==> config.mk <==
export PLATFORM = ihp-sg13g2
export DESIGN_NAME = frontend_inst_queue
export DESIGN_NICKNAME = d
export VERILOG_FILES = /design/src/rtl/frontend_inst_queue.sv
export SDC_FILE = /design/constraint.sdc
export NUM_CORES = 1
export LEC_CHECK = 0
export ABC_AREA = 1
export BUFFER_PORTS_ARGS = -buffer_cell sg13g2_buf_2
export CAP_MARGIN = 20
export CORE_ASPECT_RATIO = 0.8
export CORE_MARGIN = 35
export CORE_UTILIZATION = 42
export CTS_BUF_LIST = sg13g2_buf_4 sg13g2_buf_8
export CTS_CLUSTER_SIZE = 7
export DETAILED_ROUTE_END_ITERATION = 16
export SLEW_MARGIN = 10
export SYNTH_ARGS = -nofsm -noshare
export SYNTH_HDL_FRONTEND = slang
export SYNTH_SLANG_ARGS = --single-unit
==> constraint.sdc <==
create_clock -name clk -period 1.8 [get_ports clk]
set_input_delay 0.18 -clock clk [delete_from_list [all_inputs] [get_ports clk]]
set_output_delay 0.18 -clock clk [all_outputs]
set_load 0.01 [all_outputs]
==> src/rtl/frontend_inst_queue.sv <==
// Multi-port in-order instruction queue between decode and issue.
// Holed write masks are compacted on entry, and reads are clamped to the current occupancy.
module frontend_inst_queue #(
  parameter int DATA_WIDTH   = 32,
  parameter int DEPTH        = 8,
  parameter int WRITE_PORT   = 2,
  parameter int READ_PORT    = 2,
  parameter int AFULL_THRESH = DEPTH - WRITE_PORT
) (
  input  logic                                  clk,
  input  logic                                  rst,
  input  logic                                  flush_i,
  input  logic [WRITE_PORT-1:0]                 write_valid_i,
  input  logic [WRITE_PORT-1:0][DATA_WIDTH-1:0] write_data_i,
  output logic                                  write_ready_o,
  output logic [READ_PORT-1:0]                  read_valid_o,
  output logic [READ_PORT-1:0][DATA_WIDTH-1:0]  read_data_o,
  input  logic [$clog2(READ_PORT+1)-1:0]        read_num_i,
  output logic [$clog2(DEPTH+1)-1:0]            count_o,
  output logic                                  almost_full_o
);

  localparam int PTR_W = $clog2(DEPTH);
  localparam int CNT_W = $clog2(DEPTH+1);

  logic [DATA_WIDTH-1:0] mem_q [DEPTH];
  logic [DATA_WIDTH-1:0] mem_d [DEPTH];
  logic [PTR_W-1:0]      head_q, head_d;
  logic [PTR_W-1:0]      tail_q, tail_d;
  logic [CNT_W-1:0]      count_q, count_d;

  logic                  do_write;
  logic [CNT_W-1:0]      wr_cnt;
  logic [CNT_W-1:0]      rd_req;
  logic [CNT_W-1:0]      rd_n;
  logic [PTR_W-1:0]      wr_off;

  // Ready is judged on the pre-read count, so a same-cycle read never opens room.
  assign write_ready_o = int'(count_q) <= (DEPTH - WRITE_PORT);
  assign almost_full_o = int'(count_q) >= AFULL_THRESH;
  assign count_o       = count_q;
  assign do_write      = write_ready_o && (|write_valid_i) && !flush_i;
  assign wr_cnt        = do_write ? CNT_W'($countones(write_valid_i)) : '0;
  assign rd_req        = CNT_W'(read_num_i);
  assign rd_n          = (rd_req > count_q) ? count_q : rd_req;

  always_comb begin
    for (int i = 0; i < READ_PORT; i++) begin
      read_valid_o[i] = int'(count_q) > i;
      read_data_o[i]  = mem_q[head_q + PTR_W'(i)];
    end
  end

  // Valid slots land at consecutive positions from tail, skipping holes in the mask.
  always_comb begin
    mem_d  = mem_q;
    wr_off = '0;
    if (do_write) begin
      for (int i = 0; i < WRITE_PORT; i++) begin
        if (write_valid_i[i]) begin
          mem_d[tail_q + wr_off] = write_data_i[i];
          wr_off                 = wr_off + 1'b1;
        end
      end
    end
  end

  always_comb begin
    head_d  = head_q + PTR_W'(rd_n);
    tail_d  = tail_q + PTR_W'(wr_cnt);
    count_d = count_q + wr_cnt - rd_n;
    if (flush_i) begin
      head_d  = '0;
      tail_d  = '0;
      count_d = '0;
    end
  end

  always_ff @(posedge clk) begin
    if (rst) begin
      head_q  <= '0;
      tail_q  <= '0;
      count_q <= '0;
    end else begin
      head_q  <= head_d;
      tail_q  <= tail_d;
      count_q <= count_d;
    end
  end

  // Storage has no reset; pointers alone define which entries are live.
  always_ff @(posedge clk) begin
    for (int i = 0; i < DEPTH; i++) begin
      mem_q[i] <= mem_d[i];
    end
  end

endmodule

== Word level (Yosys, flattened, before mapping) ==
Cells that the tools add are included.
W data, S select, Z words.

* Add/sub/neg operators: 7
* Magnitude comparators: 11
* Muxes and demuxes: 19
* Bitwise operators: 4
* Reduce and logical (&&, ||, !) cells: 7

{| class="wikitable"
|+ Operators by type and width
! kind !! count
|-
| $mux W256 || 3
|-
| $bwmux W256 || 2
|-
| $bmux W32 S3 || 2
|-
| $demux W32 S3 || 2
|-
| $mux W32 || 6
|-
| $ge A4 B4 Y1 const B || 4
|-
| $not A3 Y4 || 4
|-
| $gt A4 B1 Y1 const B || 2
|-
| $lt A4 B1 Y1 const B || 2
|-
| $add A3 B3 Y3 || 2
|-
| $add A4 B2 Y4 || 1
|-
| $ge A4 B3 Y1 const B || 1
|-
| $gt A2 B4 Y1 || 1
|-
| $le A4 B3 Y1 const B || 1
|-
| $logic_and A1 B1 Y1 || 4
|-
| $mux W4 || 1
|-
| $reduce_or A2 Y1 || 2
|-
| $sub A4 B4 Y4 || 1
|-
| $add A3 B1 Y3 const B || 1
|-
| $add A3 B2 Y3 || 1
|-
| $mux W3 || 1
|-
| $add A1 B1 Y2 || 1
|-
| $mux W2 || 1
|-
| $logic_not A1 Y1 || 1
|-
| $mux W1 || 1
|}

* Register bits: 266
* Input port bits: 71
* Output and inout bits: 72
* Logic and storage cells: 59

== Longest topological paths before layout ==
Gate-level depths: netlist (run 1).

* Word-level depth: 12
* Depth in mapped cells: 15

== Worst setup path after synthesis (run 1) ==
OpenSTA, ideal clock, no wires.

* Path type: reg2reg
* Start: register count_q[3] (netlist: count_o[3])
* End: register mem_q[150] (netlist bit)
* Library setup time: 128 ps
* Data arrival time: 1261 ps
* Slack: 411 ps
* Cell stages (with the launch flop): 15
* Buffers on the path: 3
* Clock period less this slack: 1389 ps
* Cell sequence: dfrbpq_1 buf_8 inv_4 nand2_2 o21ai_1 nand2_2 nor3_2 inv_2 nor2b_2 nor2_2 nor2_2 nand2_2 buf_8 buf_8 o21ai_1

* Word-level cells in the longest chain between the ends: 3

{| class="wikitable"
|+ RTL lines
! element !! line !! text
|-
| from (decl) || 30 || <nowiki>logic [CNT_W-1:0] count_q, count_d;</nowiki>
|-
| from (signal assigned) || 87 || <nowiki>count_q <= count_d;</nowiki>
|-
| $le A4 B3 Y1 || 39 || <nowiki>assign write_ready_o = int'(count_q) <= (DEPTH - WRITE_PORT);</nowiki>
|-
| net write_ready_o || 15 || <nowiki>output logic write_ready_o,</nowiki>
|-
| $logic_and A1 B1 Y1 (2 in series) || 42 || <nowiki>assign do_write = write_ready_o && (|write_valid_i) && !flush_i;</nowiki>
|-
| to (signal, indexed assignment) || 94 || <nowiki>mem_q[i] <= mem_d[i];</nowiki>
|-
| to (decl) || 26 || <nowiki>logic [DATA_WIDTH-1:0] mem_q [DEPTH];</nowiki>
|}

The timed path passes the listed nets, and every way through them passes these cells.
A chain may end at the register's enable or synchronous reset.

==> impl_metrics.ini, run 1 <==
[detailed_routing]
drtIter0Drc = 1224
drt_pass1_iterations = 5
ant_nets = 0
routed_via_density = 6.86
remaining_drc_errors = 0
vias = 16600
drt-total-wl_um = 84300
avgRoutedWirePerCell_um = 34.8

[min_path]
worstHoldEndpoint = mem_q[222]$_DFFE_PP_
hold_depth = 3
hold_path_class = in -> reg
holdCritStartpoint = write_data_i[62]

[synth]
syn-cell-area_um2 = 29000
ys_types = 36
avgSynthCellArea_um2 = 15.1
syn_inst = 1923
yosysSeqAreaShare_pct = 45.0
ys_seq_elements = 266
synth-warning-count = 1

[run]
maxCapViolCount = 0

[global_routing]
grt_usage_pct = 9.54
antenna_found_initial = 0
grt_pass1_vias = 16100
grt_overflow = 0
grt_max_degree = 9
grt_pass1_wl_um = 123000

[sta]
worst_pin_slew_ps = 394
hold_ws_ps = 162
fmax_mhz = 576
finalCriticalPeriod_ps = 1740
post-route-period-util_pct = 96.5
fin_skew_ps = 13.9
finalHoldViolCount = 0
setup_violations = 0
setup_ws_ps = 63.9
relSlewSlack_pct = 84.3
drv_fanout = 0
finalMaxSlewViolations = 0

[final_layout]
regArea_um2 = 13000
fin_cells = 2421
area_growth_pct = 15.1
n_fill_cell = 4022
drive_gt1_share_pct = 15.0
final_area_um2 = 33400
fin_nets = 2492
multiInputGateArea_um2 = 12900
n_antenna_cell = 0

[place]
place_inst = 2366
dpl_cell_area_um2 = 31900
gp_congestion = 0.493
port_buffers = 142
hpwlAfterDp_um = 65000
place_ws_ps = 19.7

[floorplan]
die_height_um = 305
dieArea_um2 = 111000
die_w_um = 364
boundaryPins = 143
start_util_pct = 42.9
core.rowCount = 61
nWellTaps = 0
core_um2 = 67600

[setup_path]
worstPathArrival_ps = 1560
r2r-start = tail_q[0]$_SDFF_PP0_
crit_fanout = 6
r2r_end = mem_q[77]$_DFFE_PP_
crit_required_ps = 1620
cp-end-kind = primary output
crit_type = reg -> out
reg2reg_depth = 8
rrSetupSlack_ps = 120
cp-start-kind = flop

[clock_tree]
h-tree-depth = 3
insertion_delay_ps = 300
cts_buffers = 47
cts_sinks = 266
ctsHoldBuffers = 0
clk_pin_slew_ps = 30
cts_tree = done
root_buffer = buf_8
cts_buffer_depth = 3

[power]
leakage_uw = 2.28
power_density_nw_per_um2 = 410
ir_worst_vdd_mv = 24.0

[outcome]
status = completed
-- power by group --
| part | switching, uW | internal [uW] |
|---|---|---|
| sequential | 159 | 8360 |
| combinational | 950 | 587 |
| clock | 1620 | 2000 |
-- metrics by stage --
stage / TNS [ps] / total power, uW / utilization (%)
after floorplan: 0 / 9450 / -
after global placement: 0 / 10100 / 47.1
after detailed placement: 0 / 10100 / 47.1
after CTS: -38.6 / 13700 / 49.0
after global routing: -32.8 / 14100 / 49.3
final: 0 / 13700 / 49.3
-- cell usage in the layout, fill, tap and decap left out, types with 10 or more instances in the layout --
cell / instances
nand2_1: 308
nor2_1: 49
buf_8: 60
buf_2: 235
nand3_1: 14
o21ai_1: 277
and2_1: 20
nand2_2: 12
tiehi: 266
a221oi_1: 77
a21oi_1: 73
nor2b_1: 39
a22oi_1: 387
a21o_1: 13
inv_2: 10
dfrbpq_1: 261
inv_1: 35
and3_1: 25
buf_4: 18
buf_1: 183
-- cell usage after synthesis --
cell / n / area (um^2)
buf_4: 64 / 929
buf_16: 3 / 136
nand2_1: 309 / 2240
nor3_2: 1 / 16.3
nand2b_1: 2 / 18.1
and3_2: 3 / 38.1
xnor2_1: 3 / 43.5
tiehi: 1 / 7.26
inv_2: 7 / 50.8
nor4_1: 4 / 43.5
nor3_1: 8 / 72.6
inv_4: 1 / 10.9
nand4_1: 5 / 54.4
nor2b_2: 1 / 12.7
o21ai_1: 277 / 2510
a22oi_1: 387 / 4200
a21oi_1: 75 / 680
inv_8: 1 / 18.1
a221oi_1: 77 / 1120
or2_1: 9 / 81.6
and3_1: 25 / 318
nor2b_1: 39 / 354
nand2_2: 11 / 120
buf_8: 12 / 283
a21o_1: 13 / 165
a21oi_2: 2 / 29.0
xor2_1: 2 / 29.0
nand3_1: 14 / 127
buf_2: 22 / 200
inv_1: 39 / 212
dlygate4sd2_1: 2 / 29.0
and2_1: 20 / 181
nor2_1: 53 / 385
nor2_2: 5 / 54.4
buf_1: 160 / 1160
dfrbpq_1: 266 / 13000
-- layout make-up --
type	instances	share of cell area, %
Sequential cell	266	39.1
Multi-Input combinational cell	1345	38.8
Timing Repair Buffer	447	11.9
Tie cell	266	5.79
Clock buffer	49	3.46
Inverter	48	0.908
-- critical path, stage by stage, from the launching register on --
cell      delay (ps)
dfrbpq_2         220
nand2_2           90
inv_2             60
buf_1            150
buf_2            160
buf_1            150
a22oi_1           80
and3_1            90
a21oi_1          130
buf_2            130
-- per-layer routing --
metal / track usage (%) / wire, um
Metal2: 22.2 / 39700
Metal3: 16.1 / 38900
Metal4: 0.469 / 5730
Metal5: 0 / 31
-- how the worst max path moves through the flow --
stage               slack [ps]                   end                  start  cells after the start
floorplan                  410  mem_q[150]$_DFFE_PP_  count_o[3]$_SDFF_PP0_                     14
global placement            50  mem_q[203]$_DFFE_PP_  count_o[3]$_SDFF_PP0_                      7
detailed placement          20  mem_q[102]$_DFFE_PP_   tail_q[0]$_SDFF_PP0_                      6
CTS                        -30       read_data_o[38]   head_q[0]$_SDFF_PP0_                     10
global route               -10   mem_q[11]$_DFFE_PP_  count_o[3]$_SDFF_PP0_                     14
finish                      60       read_data_o[36]   head_q[0]$_SDFF_PP0_                      9
-- registers in the layout, summed over array words and instances (netlist names) --
| register | flops |
|---|---|
| count_o | 4 |
| head_q | 3 |
| mem_q | 256 |
| tail_q | 3 |
-- cells by family after synthesis --
logic type      count (synthesis)  share of synthesized area (%)
other cells                     1                         0.0251
flops                         266                           45.0
xor+xnor                        5                          0.251
simple gates                  509                           14.2
buf+inv                       311                           10.5
compound gates                831                           30.1
-- timing repair --
item	CTS	global route
setup endpoints to repair	57	182
endpoints found under the hold margin	0	0
gates resized for setup	32	70
setup buffers	0	6
pin swaps	0	4
(Power assumes the default switching activity.)
==> inputs of run 2 (changes only) <==
--- a/config.mk
+++ b/config.mk
@@ -11,7 +11,6 @@
 export CORE_ASPECT_RATIO = 0.8
 export CORE_MARGIN = 35
 export CORE_UTILIZATION = 42
-export CTS_BUF_LIST = sg13g2_buf_4 sg13g2_buf_8
 export CTS_CLUSTER_SIZE = 7
 export DETAILED_ROUTE_END_ITERATION = 16
 export SLEW_MARGIN = 10
==> run 2 against run 1 <==
  * Power grew 17%
  * Core utilization grew 1.5 points
  * Routed wire length grew 0.55%
  * Sequential cell count is the same
  * Highest routed layer unchanged
  * Critical endpoint unchanged
  * Critical path depth shrank 1
  * Critical path type unchanged
  * Register-to-register slack is essentially flat
  * Non-clock buffer count is the same
==> impl_metrics.ini, run 2 (synthesized netlist as in run 1, its figures left out) <==
[outcome]
status = completed

[global_routing]
grt_overflow = 0
grt_usage_pct = 9.58
grt_max_degree = 9
antenna_found_initial = 0
grt_pass1_vias = 16200
grt_pass1_wl_um = 124000

[final_layout]
final_common_cell = a22oi_1
fin_util_pct = 50.9
area_growth_pct = 18.7
mostFrequentLayoutCells = a22oi_1 (387), nand2_1 (308), o21ai_1 (277), tiehi (266), dfrbpq_1 (262)
n_antenna_cell = 0
drive_gt1_share_pct = 14.6
largest_reg_flops = 256
fin_cells = 2421
largest-register = mem_q
fin_nets = 2492

[sta]
finalMaxSlewViolations = 0
hold_ws_ps = 194
fmax_mhz = 589
drv_fanout = 0
fin_skew_ps = 8.04
finalCriticalPeriod_ps = 1700
finalHoldViolCount = 0
setup_violations = 0
relSlewSlack_pct = 84.3
rsz0062_at_grt = true
worst_pin_slew_ps = 393
post-route-period-util_pct = 94.3

[setup_path]
critical-path-top-delay-family = buffers and inverters
crit_chain = nor2_1, buf_2, buf_2, buf_1, a22oi_1, and3_1, a21oi_1, buf_2
critPathLaunch = head_q[0]$_SDFF_PP0_
max_stage_delay_ps = 210
worstPathArrival_ps = 1520
cp_slowest_cell = dfrbpq_2
crit_required_ps = 1620
critPathBufInv = 4
r2r-start = count_o[2]$_SDFF_PP0_
cp-start-kind = flop
cpMostUsedCell = buf_2
crit_fanout = 8
cp-end-kind = primary output
crit_type = reg -> out

[clock_tree]
cts_tree = done
clk_pin_slew_ps = 20
insertion_delay_ps = 270
cts_buffer_depth = 3
cts_sinks = 266
root_buffer = buf_16
cts_buffers = 47
ctsHoldBuffers = 0
h-tree-depth = 3

[place]
hpwlAfterDp_um = 65000
gp_congestion = 0.493
place_inst = 2366
port_buffers = 142

[power]
ir_worst_vdd_mv = 33.3
power_density_nw_per_um2 = 465
leakage_uw = 2.25

[detailed_routing]
drt-total-wl_um = 84800
avgRoutedWirePerCell_um = 35.0
drtIter0Drc = 1406
routed_via_density = 6.90
ant_nets = 0
drt_pass1_iterations = 6
vias = 16700
remaining_drc_errors = 0

[floorplan]
dieArea_um2 = 111000
core.rowCount = 61
nWellTaps = 0
die_height_um = 305
core_um2 = 67600
boundaryPins = 143
start_util_pct = 42.9
die_w_um = 364

[min_path]
holdCritStartpoint = write_data_i[49]
hold_path_class = in -> reg

[run]
maxCapViolCount = 0
run 2: changes by cell type in the layout (fill, tap and decap cells not counted):
cell / before / now
dfrbpq_2: 5 / 4
buf_8: 60 / 11
nor2_2: 9 / 8
buf_16: 0 / 49
buf_4: 18 / 17
a21oi_1: 73 / 74
a21oi_2: 4 / 3
buf_1: 183 / 187
dfrbpq_1: 261 / 262
buf_2: 235 / 232
inv_1: 35 / 36
inv_2: 10 / 9
nor2_1: 49 / 50
run 2: cell type report:
| class | count | area (um^2) |
|---|---|---|
| clock buffers | 49 | 2220 |
| fillers | 3919 | 33200 |
| repair buffers | 447 | 3970 |
| flip-flops and latches | 266 | 13000 |
| inverters | 48 | 301 |
| tie cells | 266 | 1930 |
| multi-input cells | 1345 | 12900 |
run 2: repair_timing:
item,in CTS,in global routing
endpoints found under the hold margin,0,0
pin swaps,0,5
setup buffers,0,6
setup endpoints to repair,52,180
resized for setup,30,63
run 2: worst paths after layout:
| kind | endpoint | slack (ps) | cells past startpoint |
|---|---|---|---|
| worst max-delay path | read_data_o[36] | 100 | 8 |
| worst min-delay path | mem_q[113]$_DFFE_PP_ | 190 | 3 |
| worst max register to register | mem_q[211]$_DFFE_PP_ | 110 | 11 |
| worst min register to register | mem_q[88]$_DFFE_PP_ | 290 | 2 |
run 2: through the flow:
stage / area (um^2) / setup slack, ps / TNS, ps / total power, uW
3_3_place_gp: 31900 / 51.8 / 0 / 10100
4_1_cts: 34200 / -15.6 / -16.2 / 16000
5_1_grt: 34400 / -10.0 / -23.3 / 16400
2_1_floorplan: 30900 / 411 / 0 / 9450
6_report: 34400 / 103 / 0 / 16000
3_5_place_dp: 31900 / 19.7 / 0 / 10100
run 2: worst min-delay path, stage by stage:
cell,delay (ps)
buf_2,100
a22oi_1,90
o21ai_1,60
run 2: power by group:
part / switching (uW) / internal [uW] / total, uW
registers: 159 / 8380 / 8540
clock network: 1960 / 3960 / 5920
logic: 948 / 584 / 1530
total: 3070 / 12900 / 16000
run 2: layer usage:
layer / GRT usage, % / share of wire, % / routed length [um] / vias to the layer above
Metal4: 0.480 / 7.4 / 6240 / 27
Metal1: - / - / - / 7959
Metal3: 16.0 / 46 / 38700 / 922
Metal2: 22.4 / 47 / 39600 / 7801
Metal5: 0 / 0.25 / 208 / -
==> inputs of run 3 (changes only) <==
==> constraint.sdc (replaced) <==
create_clock -name clk -period 1.55 [get_ports clk]
set_input_delay 0.155 -clock clk [delete_from_list [all_inputs] [get_ports clk]]
set_output_delay 0.155 -clock clk [all_outputs]
set_load 0.01 [all_outputs]
==> run 3 against run 2 <==
  * The run now ends with negative setup slack unresolved
  * Register-to-register slack got worse by 110 ps
  * Final area up 9.7%
  * Die area stayed put
  * Clock-buffer cell count unchanged
  * Final cell count is 3.6% higher
  * Critical path depth up 2
  * Sequential power up 16%
  * Power is 19% higher
  * Worst setup slack lost 130 ps
  * First-iteration DRC count shrank 11%
  * Core utilization rose by 4.9 points
  * Routed wire length is 2.7% higher
==> impl_metrics.ini, run 3 (synthesized netlist as in run 1, its figures left out) <==
[floorplan]
nWellTaps = 0
core.rowCount = 61
die_height_um = 305
core_um2 = 67600
die_w_um = 364
start_util_pct = 42.9
dieArea_um2 = 111000
boundaryPins = 143

[detailed_routing]
drt_pass1_iterations = 5
avgRoutedWirePerCell_um = 34.7
ant_nets = 0
drt-total-wl_um = 87100
routed_via_density = 6.81
top_layer_used = Metal5
wl_metal4_um = 6180
drtIter0Drc = 1258
remaining_drc_errors = 0
vias = 17100
route.metal3.wl_um = 39300
routedLengthmetal2_um = 41500

[setup_path]
crit_fanout = 6
crit_required_ps = 1390
critPathBufInv = 6
cpMostUsedCell = buf_16
critPathLaunch = head_q[1]$_SDFF_PP0_
cp-end-kind = primary output
cp-start-kind = flop
cp_slowest_cell = dfrbpq_2
rrSetupSlack_ps = 0
crit_type = reg -> out
critical-path-top-delay-family = buffers and inverters
crit_chain = buf_8, nor2_2, buf_8, buf_16, buf_16, buf_16, a21o_1, a221oi_1, a21oi_1, buf_2
r2r-start = head_q[1]$_SDFF_PP0_
worstPathArrival_ps = 1420
max_stage_delay_ps = 210

[clock_tree]
cts_sinks = 266
cts_buffers = 47
cts_buffer_depth = 3
h-tree-depth = 3
insertion_delay_ps = 270
ctsHoldBuffers = 0
root_buffer = buf_16
clk_pin_slew_ps = 20
cts_tree = done

[power]
power_density_nw_per_um2 = 505
leakage_uw = 2.15
ir_worst_vdd_mv = 11.2

[final_layout]
fin_nets = 2578
final_area_um2 = 37700
mostFrequentLayoutCells = a22oi_1 (387), nand2_1 (304), o21ai_1 (277), tiehi (266), dfrbpq_1 (261)
n_antenna_cell = 0
drive_gt1_share_pct = 21.2
largest-register = mem_q
largest_reg_flops = 256
final_common_cell = a22oi_1
fin_util_pct = 55.8
area_growth_pct = 30.2

[place]
dpl_cell_area_um2 = 32800
gp_congestion = 0.502
place_ws_ps = -106
port_buffers = 142
hpwlAfterDp_um = 65800

[sta]
finalCriticalPeriod_ps = 1570
fin_skew_ps = 4.88
relSlewSlack_pct = 87.2
worst_pin_slew_ps = 322
rsz0062_at_grt = true
setup_violations = 3
finalHoldViolCount = 0
setup_ws_ps = -22.7
fin_tns_setup_ps = -32.6
post-route-period-util_pct = 101
finalMaxSlewViolations = 0
drv_fanout = 0
fmax_mhz = 636

[min_path]
hold_path_class = in -> reg
holdCritStartpoint = rst

[global_routing]
grt_overflow = 0
grt_max_degree = 9
grt_pass1_wl_um = 124000
grt_usage_pct = 9.61
grt_pass1_vias = 16300
antenna_found_initial = 0

[outcome]
failed_checks = negative setup slack
status = finished, violations left

[run]
maxCapViolCount = 0
==> run 3: cell types whose count changed in the layout (fill, tap and decap cells not counted), moves of 5 or more <==
cell	before	now
buf_8	11	90
buf_1	187	143
nor2_2	8	16
a21oi_1	74	53
a21oi_2	3	24
nor2b_2	1	6
nor2_1	50	42
buf_2	232	244
inv_1	36	31
nor2b_1	39	34
buf_16	49	78
buf_4	17	27
==> run 3: area by class of cell <==
cell class	instances	area [um^2]
fillers	3662	29900
multi-input cells	1345	13100
flip-flops and latches	266	13000
repair buffers	533	7080
clock buffers	49	2220
tie cells	266	1930
inverters	48	336
==> run 3: worst paths after layout <==
| path | cells past startpoint | end |
|---|---|---|
| setup / recovery | 10 | read_data_o[50] |
| hold / removal | 4 | count_o[0]$_SDFF_PP0_ |
| setup reg to reg | 16 | head_q[2]$_SDFF_PP0_ |
| hold reg to reg | 2 | mem_q[236]$_DFFE_PP_ |
==> run 3: worst register-to-register path: stages (launching register included) <==
cell and delay (ps):
dfrbpq_2 210, buf_1 90, inv_2 30, buf_1 70, buf_1 70, buf_1 60, buf_2 70, buf_1 70
buf_1 70, buf_1 60, buf_1 60, buf_1 70, xnor2_1 100, nor2b_2 150, nand2b_2 110, o21ai_1 60
a21oi_1 80
==> run 3: metal layers <==
metal,up-vias,track usage (%)
Metal1,8158,-
Metal3,889,16.1
Metal5,-,0
Metal4,21,0.458
Metal2,8002,22.6
==> run 3: where the power goes <==
group / switching [uW] / internal, uW
Clock: 2290 / 4600
Combinational: 1210 / 1050
Sequential: 179 / 9730
Total: 3680 / 15400
==> run 3: what timing repair did <==
item	in CTS	in global routing
gates resized for setup	136	196
setup buffers	26	32
pin swaps	21	72
hold endpoints to repair	0	0
setup endpoints to repair	89	261
==> run 3: through the flow <==
| stage | total power (uW) | hold WS (ps) | std cells |
|---|---|---|---|
| detailed placement | 11800 | 282 | 2404 |
| CTS | 18800 | 89.5 | 2479 |
| floorplan | 11000 | 267 | 2188 |
| finish | 19100 | 127 | 2507 |
| global placement | 11800 | 279 | 2404 |
| global route | 19500 | 112 | 2507 |
